--- src/rtl/uart_tx.sv ---
// uart_tx: 8-bit UART transmitter, LSB first, with a one-entry holding register.
//
// Frame: start (0), 8 data bits LSB first, optional parity, STOP_BITS stop bits (1).
// A byte waiting in the holding register is launched on the last cycle of the current
// stop bit, so back-to-back frames go out with no idle gap.
//
// Optional feature: define UART_TX_PARITY_EN to insert a parity bit between the data and
// stop bits (even parity when PARITY_ODD = 0, odd when PARITY_ODD = 1).
//
// Parameters:
//   CLK_FREQ   system clock frequency in Hz
//   BAUD       line rate in bits/s; DIV = CLK_FREQ / BAUD clocks per bit (must be >= 2)
//   STOP_BITS  1 or 2
//   PARITY_ODD parity sense when UART_TX_PARITY_EN is defined (0 or 1)
//
// Ports:
//   clk       system clock, rising edge
//   reset_n   asynchronous active-low reset
//   tx_data   byte to send, sampled on the handshake edge
//   tx_valid  tx_data is valid
//   tx_ready  holding register empty; byte accepted when tx_valid & tx_ready
//   tx        serial line, idle high, registered
//   tx_busy   frame in flight or holding register full
module uart_tx #(
    parameter int unsigned CLK_FREQ   = 50000000,
    parameter int unsigned BAUD       = 115200,
    parameter int unsigned STOP_BITS  = 1,
    parameter int unsigned PARITY_ODD = 0
) (
    input  logic       clk,
    input  logic       reset_n,
    input  logic [7:0] tx_data,
    input  logic       tx_valid,
    output logic       tx_ready,
    output logic       tx,
    output logic       tx_busy
);

    localparam int unsigned DIV   = CLK_FREQ / BAUD;
    localparam int unsigned CNT_W = (DIV < 2) ? 1 : $clog2(DIV);
    localparam logic [CNT_W-1:0] CNT_MAX  = CNT_W'(DIV - 1);
    localparam logic [2:0]       STOP_MAX = 3'(STOP_BITS - 1);

    generate
        if (DIV < 2) begin : g_bad_div
            $error("uart_tx: CLK_FREQ / BAUD must be at least 2");
        end
        if (STOP_BITS != 1 && STOP_BITS != 2) begin : g_bad_stop
            $error("uart_tx: STOP_BITS must be 1 or 2");
        end
        if (PARITY_ODD > 1) begin : g_bad_parity
            $error("uart_tx: PARITY_ODD must be 0 or 1");
        end
    endgenerate

    typedef enum logic [2:0] {
        StIdle,
        StStart,
        StData,
`ifdef UART_TX_PARITY_EN
        StParity,
`endif
        StStop
    } state_e;

    state_e           state_q;
    logic [7:0]       hold_q;
    logic             hold_full_q;
    logic [7:0]       shift_q;
    logic [CNT_W-1:0] cnt_q;
    logic [2:0]       idx_q;      // data bit index in StData, stop bit index in StStop
    logic             tx_q;
`ifdef UART_TX_PARITY_EN
    logic             parity_q;
`endif

    logic bit_end;
    logic stop_end;
    logic load;

    assign bit_end  = (cnt_q == CNT_MAX);
    assign stop_end = (state_q == StStop) && bit_end && (idx_q == STOP_MAX);
    // Launch the held byte from idle, or seamlessly on the last cycle of the last stop bit.
    assign load     = hold_full_q && ((state_q == StIdle) || stop_end);

    always_ff @(posedge clk or negedge reset_n) begin
        if (!reset_n) begin
            state_q     <= StIdle;
            hold_q      <= 8'h00;
            hold_full_q <= 1'b0;
            shift_q     <= 8'h00;
            cnt_q       <= '0;
            idx_q       <= 3'd0;
            tx_q        <= 1'b1;
`ifdef UART_TX_PARITY_EN
            parity_q    <= 1'b0;
`endif
        end else begin
            // Accept never coincides with load: load needs hold_full, accept needs !hold_full.
            if (tx_valid && !hold_full_q) begin
                hold_q      <= tx_data;
                hold_full_q <= 1'b1;
            end

            unique case (state_q)
                StIdle: begin
                    cnt_q <= '0;
                end
                StStart: begin
                    if (bit_end) begin
                        cnt_q   <= '0;
                        idx_q   <= 3'd0;
                        tx_q    <= shift_q[0];
                        state_q <= StData;
                    end else begin
                        cnt_q <= cnt_q + CNT_W'(1);
                    end
                end
                StData: begin
                    if (bit_end) begin
                        cnt_q <= '0;
                        if (idx_q == 3'd7) begin
                            idx_q   <= 3'd0;
`ifdef UART_TX_PARITY_EN
                            tx_q    <= parity_q;
                            state_q <= StParity;
`else
                            tx_q    <= 1'b1;
                            state_q <= StStop;
`endif
                        end else begin
                            idx_q   <= idx_q + 3'd1;
                            shift_q <= shift_q >> 1;
                            tx_q    <= shift_q[1];
                        end
                    end else begin
                        cnt_q <= cnt_q + CNT_W'(1);
                    end
                end
`ifdef UART_TX_PARITY_EN
                StParity: begin
                    if (bit_end) begin
                        cnt_q   <= '0;
                        idx_q   <= 3'd0;
                        tx_q    <= 1'b1;
                        state_q <= StStop;
                    end else begin
                        cnt_q <= cnt_q + CNT_W'(1);
                    end
                end
`endif
                StStop: begin
                    if (bit_end) begin
                        cnt_q <= '0;
                        if (idx_q == STOP_MAX) begin
                            state_q <= StIdle;
                        end else begin
                            idx_q <= idx_q + 3'd1;
                        end
                    end else begin
                        cnt_q <= cnt_q + CNT_W'(1);
                    end
                end
                default: begin
                    state_q <= StIdle;
                    cnt_q   <= '0;
                    tx_q    <= 1'b1;
                end
            endcase

            // Overrides the case above on a launch edge.
            if (load) begin
                shift_q     <= hold_q;
                hold_full_q <= 1'b0;
                tx_q        <= 1'b0;
                cnt_q       <= '0;
                state_q     <= StStart;
`ifdef UART_TX_PARITY_EN
                parity_q    <= (^hold_q) ^ PARITY_ODD[0];
`endif
            end
        end
    end

    assign tx       = tx_q;
    assign tx_ready = !hold_full_q;
    assign tx_busy  = (state_q != StIdle) || hold_full_q;

endmodule
--- config.mk ---
export PLATFORM = ihp-sg13g2
export DESIGN_NAME = uart_tx
export DESIGN_NICKNAME = d
export VERILOG_FILES = /design/src/rtl/uart_tx.sv
export SDC_FILE = /design/constraint.sdc
export NUM_CORES = 1
export LEC_CHECK = 0
export ABC_AREA = 1
export BUFFER_PORTS_ARGS = -buffer_cell sg13g2_buf_2
export CAP_MARGIN = 25
export CORE_MARGIN = 20
export CORE_UTILIZATION = 30
export DETAILED_ROUTE_END_ITERATION = 6
export PLACE_DENSITY_LB_ADDON = 0.2
export SYNTH_ARGS = -nofsm -noshare
export SYNTH_HDL_FRONTEND = slang
export SYNTH_SLANG_ARGS = --single-unit
--- constraint.sdc ---
create_clock -name clk -period 1.7 [get_ports clk]
set_clock_uncertainty 0.2 [all_clocks]
set_input_delay 0.34 -clock clk [delete_from_list [all_inputs] [get_ports clk]]
set_output_delay 0.34 -clock clk [all_outputs]
set_load 0.005 [all_outputs]
# Yosys cells after proc, flatten, opt, wreduce, memory -nomap -nowiden
# Cells that the tools add are included.
[totals] input_bits=11 regBits=33 elab_cells=73 out_inout_bits=3
[op_classes] n_reduce_logical=20 addsub=2 n_mux=27 eq_ne=17
[op_table] op="$mux 3" n=11
[op_table] op="$mux 8" n=4
[op_table] op="$mux 9" n=3
[op_table] op="$ne 2x2->1 const B" n=6
[op_table] op="$ne 3x3->1 const B" n=4
[op_table] op="$pmux 3 s4" n=1
[op_table] op="$add 9x1->9 const B" n=1
[op_table] op="$eq 9x9->1 const B" n=1
[op_table] op="$pmux 3 s3" n=1
[op_table] op="$eq 3x2->1 const B" n=2
[op_table] op="$logic_not 3->1" n=2
[op_table] op="$mux 1" n=6
[op_table] op="$reduce_and 3->1" n=2
[op_table] op="$reduce_and 6->1" n=1
[op_table] op="$reduce_bool 2->1" n=3
[op_table] op="$reduce_bool 3->1" n=2
[op_table] op="$reduce_and 5->1" n=1
[op_table] op="$logic_and 1x1->1" n=4
[op_table] op="$add 3x1->3 const B" n=1
[op_table] op="$eq 3x1->1 const B" n=1
[op_table] op="$eq 3x3->1 const B" n=1
[op_table] op="$ne 3x2->1 const B" n=1
[op_table] op="$pmux 1 s3" n=1
[op_table] op="$reduce_or 3->1" n=1
[op_table] op="other kinds (4)" n=5

# Longest topological paths before layout
# Gate-level depths: netlist of run 1.
[logic_depth] depth_word=7 mapped_depth=10 depth_no_buf=9

# Least setup slack after synthesis of run 1
# No wires, ideal clock.
[synth_timing] path_kind="register to register" from="register state_q[1]" to="register state_q[0]" setup_ns=0.117 synth_period_minus_slack_ns=1.250 t_arrival_ns=0.933 t_required_ns=1.383 path_buffers=1 slack_ns=0.450 stages_incl_launch_ff=9 cell_sequence="dfrbpq_1 -> nor2_2 -> nor2_2 -> nor3_2 -> nand2_2 -> buf_4 -> nand2_2 -> nand2_2 -> nand2_2"
[synth_via] elab_chain_len=7 word_cells_on_any_way=17 classes_between="9 x eq/ne; 2 x mux; 6 x reduce/logical"
[synth_rtl] item="start: declaration" line_no="66" rtl="state_e state_q;"
[synth_rtl] item="start signal: assignment" line_no="88" rtl="state_q <= StIdle;"
[synth_rtl] item="start signal: assignment" line_no="114" rtl="state_q <= StData;"
[synth_rtl] item="start signal: assignment" line_no="129" rtl="state_q <= StStop;"
[synth_rtl] item="$eq 3x2->1" line_no="82, 105"
[synth_rtl] item="$logic_and 1x1->1 (2 in series)" line_no="82" rtl="assign stop_end = (state_q == StStop) && bit_end && (idx_q == STOP_MAX);"
[synth_rtl] item="$logic_or 1x1->1" line_no="84" rtl="assign load = hold_full_q && ((state_q == StIdle) || stop_end);"
[synth_rtl] item="$logic_and 1x1->1" line_no="84"
[synth_rtl] item="$ne 3x3->1 (no line) (tied with other cells)"
[synth_rtl] item="$reduce_and 6->1 (no line)"
# Several ways; a longest one is shown, not always the timed one.
# A chain may end at the register's enable or synchronous reset.

# Worst setup path after layout of run 1
[layout_timing] from="register state_q[1]" to="register shift_q[0]"
[layout_via] elab_chain_len=7 word_cells_on_any_way=12 classes_between="3 x eq/ne; 1 x mux; 8 x reduce/logical"
[layout_rtl] item="$eq 3x2->1" line_no="82"
[layout_rtl] item="$logic_and 1x1->1 (2 in series)" line_no="82"
[layout_rtl] item="$logic_or 1x1->1" line_no="84"
[layout_rtl] item="$logic_and 1x1->1" line_no="84"
[layout_rtl] item="$ne 2x2->1 (no line) or $reduce_bool 2->1 (tied branches)"
[layout_rtl] item="$reduce_and 3->1 (no line)"
[layout_rtl] item="end signal: assignment" line_no="133" rtl="shift_q <= shift_q >> 1;"
[layout_rtl] item="end signal: assignment" line_no="173" rtl="shift_q <= hold_q;"
[layout_rtl] item="end: declaration" line_no="69" rtl="logic [7:0] shift_q;"
# Several ways; a longest one is shown, not always the timed one.

==> results of run 1 <==
==> power by group through the flow <==
stage | registers (W) | logic [W] | clock network, W
3_5_place_dp | 0.00108 | 0.0000763 | 0
5_1_grt | 0.00107 | 0.0000844 | 0.000398
2_1_floorplan | 0.00108 | 0.0000417 | 0
3_3_place_gp | 0.00108 | 0.0000752 | 0
6_report | 0.00107 | 0.0000729 | 0.000360
4_1_cts | 0.00107 | 0.0000763 | 0.000374
==> cells in the mapped netlist <==
| master | n |
|---|---|
| a21o_1 | 1 |
| a21oi_1 | 8 |
| a21oi_2 | 1 |
| a22oi_1 | 1 |
| buf_1 | 2 |
| buf_2 | 1 |
| buf_4 | 1 |
| dfrbpq_1 | 32 |
| inv_1 | 22 |
| mux2_1 | 3 |
| nand2_1 | 46 |
| nand2_2 | 4 |
| nand2b_1 | 3 |
| nand3_1 | 19 |
| nand3b_1 | 1 |
| nand4_1 | 1 |
| nor2_1 | 27 |
| nor2_2 | 2 |
| nor2b_1 | 7 |
| nor3_1 | 8 |
| nor3_2 | 1 |
| o21ai_1 | 3 |
==> cell families (layout without fill, tap and decap cells) <==
kind of cell    after synthesis  count (layout)  share of synthesized area
compound gates               14              14                     0.0477
simple gates                119             119                      0.336
flops                        32              32                      0.543
buf+inv                      26              57                     0.0546
mux                           3               3                     0.0188
==> sequential cells by signal, indices dropped and copies added, names as in the netlist <==
signal and flops:
cnt_q 9, hold_q 8, shift_q 8, idx_q 3, state_q 2, hold_full_q 1, tx 1
==> layer usage <==
| metal | vias to the layer above | wire (microns) | GRT usage |
|---|---|---|---|
| Metal2 | 538 | 2330 | 0.0839 |
| Metal3 | 6 | 2190 | 0.0651 |
| Metal5 | - | 0 | 0 |
| Metal4 | 0 | 21 | 0 |
| Metal1 | 705 | - | - |
==> stage by stage <==
step           setup WS (ns)  std cells  area, sq um
3_5_place_dp           0.229        216         3060
5_1_grt                0.111        225         3190
3_3_place_gp           0.212        216         3060
4_1_cts                0.202        225         3190
6_report               0.223        225         3190
2_1_floorplan          0.450        194         2890
==> worst max-delay path by stage <==
stage                from          to  slack [ns]  cells after the start
6_report       state_q[1]  shift_q[0]        0.22                      8
5_1_grt        state_q[1]  shift_q[1]        0.11                      8
4_1_cts        state_q[1]     tx_busy        0.20                      5
3_5_place_dp   state_q[1]  shift_q[0]        0.23                      8
3_3_place_gp   state_q[1]  shift_q[0]        0.21                      8
2_1_floorplan  state_q[1]  state_q[0]        0.45                      8
==> final cells by class <==
| type | instances | area [sq um] |
|---|---|---|
| Clock buffer | 9 | 131 |
| Inverter | 22 | 120 |
| Sequential cell | 32 | 1570 |
| Fill cell | 620 | 6060 |
| Timing Repair Buffer | 26 | 212 |
| Multi-Input combinational cell | 136 | 1160 |
==> critical path: stages, from the launching register on <==
cell and delay [ns]:
dfrbpq_1 0.24, nor2_2 0.17, nor2_2 0.09, nor3_2 0.22, nand2_2 0.12, buf_1 0.17, nor2b_1 0.08, nor2b_1 0.04
nand2_1 0.03
==> run summary, run 1 <==
The startpoint identified for the worst hold timing path is tx_data[6]. The sum of negative setup slack came out at 0 ns. The average cell area after synthesis is roughly 15 sq um.

The worst register-to-register path has a setup slack of 0.22 ns. The tightest min-delay check is of the in2reg type. In this run, the number of DRC markers left after iteration 0 of detailed routing was slightly above 40.

Headroom to the max-slew limit came out at 0.887. The worst hold path terminates at hold_q[6]. The post-detailed-routing wire length is 4.54 mm. The part of the power in registers is 0.712. The maximum ir drop on the vdd rail came out at just under 6 mV.

The cell taking the most area after synthesis is dfrbpq_1. The share of total power dissipated in combinational logic is 0.048. Measured along the x axis, the die boundary spans 138 microns.

The portion of total power attributed to the clock network came out at 0.239. The wire length of the first global-routing pass is 7.80 mm. The initial core utilization came out at 0.312. The arrival time reported for the critical path endpoint came out at 1.38 ns. The worst setup path is of the reg2reg kind. The total vias in the final route is ~1.2k. Pin placement for this block handled 14 I/O pins. The largest fanout on the critical path is 8. The top cell types in the final layout, fill and taps aside, are 46 x nand2_1, 32 x dfrbpq_1, 27 x nor2_1, 22 x inv_1, 19 x nand3_1. TritonCTS built the clock tree. Leaving out fill and tap cells, the most frequent cell in the layout is nand2_1. The HPWL reported at the end of detailed placement came out at ~3.5 mm.

In this run the remaining antenna-violating nets after routing total 0. The net count reported at finish is ~240. The power density over the cells is roughly 470 mW/mm^2.

The number of max-fanout violations in the final report came out at 0. The die outline area came out at 0.0191 sq mm. The final hold violation count came out at 0. The final setup violation count is 0. Of the post-synthesis cell area, the dominant cell type holds 0.543. The run finished with clean final reports.

The total chip power is around 0.0015 W. Setup repair after global routing left no endpoint under its margin. The remaining global-route overflow came out at 0. The static leakage power came out at around 400 nW.

The internal power of the cells totals roughly 0.0013 W. In the routed design, unresolved DRC markers number 0. The switching part of the total is 0.145. The cell depth of the worst flop-to-flop path came out at 8.

The net switching power is between 0.0002 and 0.00025 W. The global router's overall resource usage is 0.0367. The max-cap violation count is 0. At the pin with the least slew margin, the transition time is ~0.28 ns. The total of cells resized after clock tree synthesis is 0.

The final antenna diode count came out at 0. The number of global-route vias before repair is approximately 1.3k. The number of buffers inserted by hold repair at cts is 0.

The area inside the core boundary is between 0.009 and 0.01 sq mm. The sequential-to-total area share from yosys stat came out at 0.543. The worst hold margin is approximately 0.093 ns. The synthesized area came out at between 0.002 and 0.003 sq mm.

The latest clock arrival within the worst-skew pair came out at roughly 0.22 ns. For this run, the number of Yosys warnings is 1. The distinct cell type count of the synthesized netlist came out at 22. The total count of max-transition violations in the final report is 0. The flop and latch count out of synthesis is 32. The final RePlAce weighted congestion is between 0.4 and 0.5. Synthesis produced a netlist whose cell count is 194. The largest net degree at the start of global routing is 9. After floorplanning, the core was divided into 25 placement rows.

The share of layout cells above drive strength 1 came out at 0.133. The buffers inserted during post-CTS setup optimization is 0. In this run the critical register-to-register path is captured at shift_q[0]. The root buffer cell chosen for the clock tree is buf_4. The fraction of the cycle the final worst path needs is 0.869.

Counting the buffers created by CTS gives 9. The number of tapcells came out at 0. The post-route core utilization is 0.345. The worst register-to-register path begins at state_q[1]. The layout overhead on the synthesized area is 10.6%. The kind of start point of the critical path is a register. The H-tree generated during clock tree synthesis spans 3 levels. The kind of end point of the critical path is a register.

The number of nets in the synthesized netlist is slightly above 200. The maximum operating frequency came out at slightly below 0.7 GHz. The number of input and output port buffers inserted came out at 13. The number of buffers on the longest clock path is 2. The cell depth of the worst hold path came out at 3.

The total iterations of the first detailed-routing run came out at 4. The clock period minus worst slack is ~1.5 ns. The number of antenna violations at the first check in global routing is 0. The clock net in this run drives a total of 32 sinks. The wire length per cell came out at 20.2 microns. Yosys attributes the largest share of cell area to dfrbpq_1 54%, nand2_1 12%, nor2_1 6.8%, nand3_1 6.0%, inv_1 4.1%. STA puts the critical path data required time at about 1.6 ns. The detailed-route vias per instance came out at about 5.6. The height of the chip is 138 microns. The clock transition at the registers of the reported paths came out at 0.04 ns.
No activity file was read; power rests on OpenSTA's default activity.
==> run 2, diff against run 1 <==
==> constraint.sdc (replaced) <==
create_clock -name clk -period 1.6 [get_ports clk]
set_clock_uncertainty 0.2 [all_clocks]
set_input_delay 0.32 -clock clk [delete_from_list [all_inputs] [get_ports clk]]
set_output_delay 0.32 -clock clk [all_outputs]
set_load 0.005 [all_outputs]
==> run summary, run 2 (synthesized netlist as in run 1, its figures left out) <==
The max-cap violation count is 0. In the layout the commonest cells are 46 x nand2_1, 32 x dfrbpq_1, 27 x nor2_1, 22 x inv_1, 19 x nand3_1. The worst hold margin is just under 0.07 ns.

The total chip power came out at 0.00160 W. More flip-flops sit in one register than any other, and that register is cnt_q. The total of cells resized after clock tree synthesis came out at 0. The number of sinks handled by clock tree synthesis is 32.

Setup violations remaining at the end of the flow were counted as 0. The arrival time reported for the critical path endpoint is about 0.92 ns. The maximum ir drop on the vdd rail is just over 6 mV. Across the placement rows, the number of tap cells is 0.

The post-route core utilization is 0.346. The clock period minus worst slack is 1.44 ns. The tightest min-delay check is of the in2reg type.

Clock-pin slew was measured on the worst setup and hold paths at around 0.040 ns. The number of max-fanout violations in the final report came out at 0. The worst min-delay path endpoint is hold_q[6]. The run finished with clean final reports. The final RePlAce weighted congestion is roughly 0.49. The endpoint identified for the worst register-to-register timing path is shift_q[3]. The final antenna diode count came out at 0. The detailed-route vias per instance came out at around 5.5. The number of global-route vias before repair is 1282. The power density over the cells is approximately 500 mW/mm^2. The area inside the core boundary is approximately 0.0093 sq mm. The static leakage power is approximately 390 nW.

The total count of max-transition violations in the final report is 0. The net count reported at finish is between 200 and 250. The final hold violation count is 0. The cell sitting at the root of the clock tree is a buf_4. The critical register-to-register path startpoint is cnt_q[7]. The largest registers in the layout are cnt_q: 9 flops, hold_q: 8 flops, shift_q: 8 flops.

The critical path is of the reg2out type. STA classifies the critical path endpoint as an output pin. The die span in x is 138 microns. The library cell used most frequently in the layout, excluding fill and tap cells, is nand2_1. The sum of negative setup slack is 0 ns. The worst hold path begins at tx_data[6]. The cell depth of the worst flop-to-flop path came out at 9. For this run, the total global-route usage over all layers was measured as 0.0369. The critical path goes through nor2_2 -> inv_1 -> nor2_1 -> inv_1 -> buf_2. At the placement stage, the worst setup path has a slack of around 0.22 ns. Based on the critical path, the design can be clocked at up to 0.695 GHz. The height of the chip came out at 138 microns. The largest fanout on the critical path is 7. The worst pin sits at a relative slew slack of 0.911. The number of antenna violations at the first check in global routing came to 0. In this run the deepest clock path goes through 2 buffers. After detailed routing, the number of remaining DRC violations is 0. The critical path required time is 1.08 ns. The biggest cell delay along the critical path came out at 0.24 ns. The wire length of the first global-routing pass came out at 7.54 mm. The worst setup margin is ~0.16 ns. The largest net degree at the start of global routing came out at 9. The wire length per cell came out at about 20 microns. The HPWL reported at the end of detailed placement came out at between 3 and 4 mm. For the pin with the worst max-slew slack, the measured transition is around 0.22 ns. The top-level I/O count came out at 14. The die outline area is ~0.019 sq mm. The total iterations of the first detailed-routing run came out at 4. The fraction of the cycle the final worst path needs came out at 0.900. The critical path's most frequent cell is inv_1. During placement, the flow inserted port buffers numbering 13.

CTS built an H-tree with a depth of 3. STA classifies the critical path startpoint as a register. The cell depth of the worst hold path came out at 3. The number of buffers inserted by hold repair at cts is 0. The internal reg-to-reg setup slack is 0.22 ns. For this block, the via count after detailed routing is approximately 1.2k. Buffers added to address setup during post-CTS repair amount to 0. The floorplan has 25 rows. The number of flip-flops in the largest register is 9. The largest individual stage delay along the critical path comes from the cell dfrbpq_1. The share of layout cells above drive strength 1 came out at 0.133. The initial core utilization is 0.312. The remaining global-route overflow is 0. Clock latency on the worst-skew pair, taken at its later pin, is between 0.2 and 0.25 ns. The TritonCTS clock tree is done. Relative to the synthesized area, the layout overhead comes to 10.8%.

The detail route stage leaves a number of antenna-violating nets equal to 0. Summed over all layers, the routed wires come to 4.50 mm. The count of routing violations after the opening detailed-route iteration came out at 47. The number of clock buffers inserted by TritonCTS came out at 9.

Setup repair after global routing left no endpoint under its margin.
run 2: cell types whose count changed in the layout (fill, tap and decap cells not counted), sizes merged:
| cell | delta |
|---|---|
| buf | +1 |
run 2: worst max path at each step:
stage,startpoint,slack (ns),endpoint
finish,state_q[1],0.16,tx_busy
floorplan,state_q[1],0.35,state_q[0]
global route,cnt_q[4],0.04,shift_q[3]
detailed placement,cnt_q[7],0.22,shift_q[6]
global placement,state_q[0],0.24,shift_q[6]
CTS,state_q[1],0.13,tx_busy
run 2: cell type report:
type / instances / area (sq um)
fill: 630 / 6050
timing repair buffer: 27 / 220
inverter: 22 / 120
clock buffer: 9 / 131
sequential: 32 / 1570
multi-input combinational: 136 / 1160
run 2: layer usage:
layer / track usage / up-vias / wire [microns]
Metal5: 0 / - / 0
Metal1: - / 711 / -
Metal3: 0.0625 / 6 / 2170
Metal4: 0 / 0 / 24
Metal2: 0.0881 / 530 / 2300
run 2: where the power goes:
part           total [W]  internal [W]  switching [W]
sequential       0.00114       0.00113      0.0000119
clock           0.000389      0.000205       0.000183
combinational  0.0000767     0.0000352      0.0000415
total            0.00160       0.00137       0.000237
run 2: stage by stage:
step / instances / area [sq um]
after CTS: 226 / 3200
after floorplan: 194 / 2890
after global placement: 217 / 3070
after global routing: 226 / 3200
after detailed placement: 217 / 3070
final: 226 / 3200
run 2: worst max-delay path: cells and delay by family (launching register included):
family                 cells  cell delay, ns
buffers and inverters      3            0.20
DFF                        1            0.24
and+or+nand+nor            2            0.26
==> run 3, diff against run 2 <==
==> constraint.sdc (replaced) <==
create_clock -name clk -period 1.25 [get_ports clk]
set_clock_uncertainty 0.2 [all_clocks]
set_input_delay 0.25 -clock clk [delete_from_list [all_inputs] [get_ports clk]]
set_output_delay 0.25 -clock clk [all_outputs]
set_load 0.005 [all_outputs]
==> run summary, run 3 (synthesized netlist as in run 1, its figures left out) <==
The run finished with clean final reports. The root buffer cell is buf_4. The number of max-fanout violations in the final report is 0. In this run the worst setup path terminates at shift_q[3].

For this run, the share of the core covered by cells in the final layout is 0.397. The critical register-to-register path startpoint is cnt_q[4]. Across the VDD grid, the largest voltage drop is 7.93 mV. The total count of max-transition violations in the final report is 0. The fraction of the cycle the final worst path needs came out at 0.955.

The register with the most flip-flops in the layout has 9 of them. The area inside the core boundary came out at about 0.009 sq mm. The cell depth of the worst flop-to-flop path is 10. The total iterations of the first detailed-routing run is 4. The wire length of the first global-routing pass is ~7.8 mm. The maximum operating frequency is roughly 0.84 GHz. The height of the chip is between 100 and 150 microns. In the post-route analysis, the smallest setup slack over all paths is around 0.056 ns.

Clock-pin slew was measured on the worst setup and hold paths at around 0.04 ns. The kind of end point of the critical path is a register. The arrival time reported for the critical path endpoint is 1.10 ns. Counting along the longest clock path gives a buffer depth of 2. The final hold violation count is 0. The number of rows created at floorplan is 25. The final antenna diode count is 0. Setup slack on the worst reg-to-reg path comes out at around 0.056 ns. By startpoint and endpoint, the worst setup path is classified as reg2reg. After detailed routing, the number of vias per cell comes to between 5 and 6. The total vias in the final route is 1319. After detailed routing, the number of remaining DRC violations is 0. The library cells used most frequently in the layout, excluding fill and tap cells, are 26 x nand2_2, 26 x dfrbpq_1, 24 x nand2_1, 23 x buf_1, 20 x inv_1.

Across every metal layer, demand over resource in global routing totals 0.0372. The pin slew with the least headroom to its limit came out at approximately 0.23 ns. In this run the count of I/O pins placed on the die edge is 14. The initial utilization of the core area, before any placement, comes to 0.312. The post-detailed-routing wire length came out at just under 5 mm.

The remaining global-route overflow is 0. The TritonCTS clock tree is done. The die outline area came out at between 0.015 and 0.02 sq mm. The clock period minus worst slack came out at 1.19 ns. The portion of total power attributed to the clock network came out at 0.237.

The max-slew headroom at the worst pin came out at 0.909. For this block, the initial DRC count from the detailed router was 53. The net switching power came out at ~0.0003 W.

In this run the static leakage power is 364 nW. The wire length per cell is a little under 20 microns. Setup repair after global routing could not meet its margin everywhere.

The final RePlAce weighted congestion is between 0.4 and 0.5. The wire length the detailed router placed on Metal2 came out at approximately 2.6 mm. The finished cells cover 0.00368 sq mm. The layout overhead on the synthesized area came out at 27.3%. The terminus of the critical flop-to-flop path is shift_q[3]. The number of tapcells came out at 0. The total chip power came out at 0.00206 W. In this run the number of H-tree levels came out at 3. The share of total power dissipated in combinational logic is 0.056. The remaining antenna violation count came out at 0. The part of the power in registers came out at 0.707. The worst hold path belongs to the class in2async.

The final setup violation count came out at 0. The sum of negative setup slack is 0 ns. The kind of start point of the critical path is a register. Of all nets on the critical path, the largest fanout is 7. Of the total power, the share spent switching nets is 0.143. The number of antenna violations at the first check in global routing came to 0. Entering global routing, the biggest net connects 9 pins. The clock drives 32 sinks.

Of the cells placed in the final design, the portion with a size suffix greater than 1 is 0.319. Counting flops per register, the top entry is cnt_q. Fill cells in the final layout number around 600. The sum of Metal3 wire segment lengths after detailed routing is between 2 and 2.5 mm. The cell area after placement is approximately 0.0033 sq mm. The HPWL reported at the end of detailed placement came out at 3.57 mm. Dividing total power by cell area gives a power density of roughly 560 mW/mm^2. The number of clock buffers inserted by TritonCTS came out at 9.

The largest registers in the layout are cnt_q: 9 flops, hold_q: 8 flops, shift_q: 8 flops. The critical path starts at cnt_q[4]. The number of global-route vias before repair is approximately 1.4k. In this run the tool buffered the top-level ports with 13 buffer cells. The die span in x is 138 microns. For the worst setup path, the data required time is 1.15 ns.

The max-cap violation count is 0. For this run, the post-layout net count is ~270. The internal power of the cells is 0.00177 W. The total length of routed Metal4 wires came out at 110 microns. The latest clock arrival within the worst-skew pair came out at around 0.22 ns.

Before CTS, the worst setup slack after placement is -0.000361 ns.
## run 3: cell types whose count changed in the layout (fill, tap and decap cells not counted), sizes merged
cell	before	now
buf	36	56
dlygate4sd3	0	8
## run 3: routing by layer
| layer | GRT usage | share of wire |
|---|---|---|
| Metal3 | 0.0636 | 0.46 |
| Metal2 | 0.0881 | 0.52 |
| Metal4 | 0 | 0.022 |
| Metal5 | 0 | 0 |
## run 3: through the flow
step	cells	hold WS [ns]
final	254	0.0280
after global routing	254	0.00386
after CTS	249	0.000521
after detailed placement	235	0.0826
after global placement	235	0.0811
after floorplan	194	0.0696
## run 3: what timing repair did
item	4_1_cts	5_1_grt
pin swaps	0	3
setup buffers	0	2
resized for setup	2	43
hold buffers	5	3
endpoints found under the hold margin	5	3
setup endpoints to repair	2	21
## run 3: layout make-up
type                            count  area [sq um]  share of cell area
Clock buffer                        9           131              0.0355
Inverter                           22           127              0.0346
Multi-Input combinational cell    136          1280               0.348
Sequential cell                    32          1580               0.429
Timing Repair Buffer               55           561               0.153
## run 3: worst min path at each step
stage | cells after the start | startpoint | slack, ns | end
after floorplan | 2 | hold_q[1] | 0.07 | hold_q[1]
after global placement | 2 | hold_q[5] | 0.08 | hold_q[5]
after detailed placement | 1 | cnt_q[0] | 0.08 | cnt_q[0]
after CTS | 3 | tx_data[2] | 0.0005 | hold_q[2]
after global routing | 1 | reset_n | 0.004 | hold_q[0]
final | 1 | reset_n | 0.03 | hold_q[0]
## run 3: power groups by stage
stage          registers (W)  clock network (W)  logic (W)
2_1_floorplan        0.00147                  0  0.0000567
3_3_place_gp         0.00147                  0   0.000102
3_5_place_dp         0.00147                  0   0.000104
4_1_cts              0.00146           0.000512   0.000113
5_1_grt              0.00146           0.000547   0.000129
6_report             0.00146           0.000489   0.000115
## run 3: critical path, stage by stage (launching register included)
cell	delay [ns]
dfrbpq_1	0.19
nand2_2	0.07
nor2_2	0.06
nand3_1	0.11
buf_2	0.12
nor2b_2	0.07
buf_8	0.10
nand2_2	0.04
nand2_1	0.04
nand2_1	0.05
nand2_1	0.03
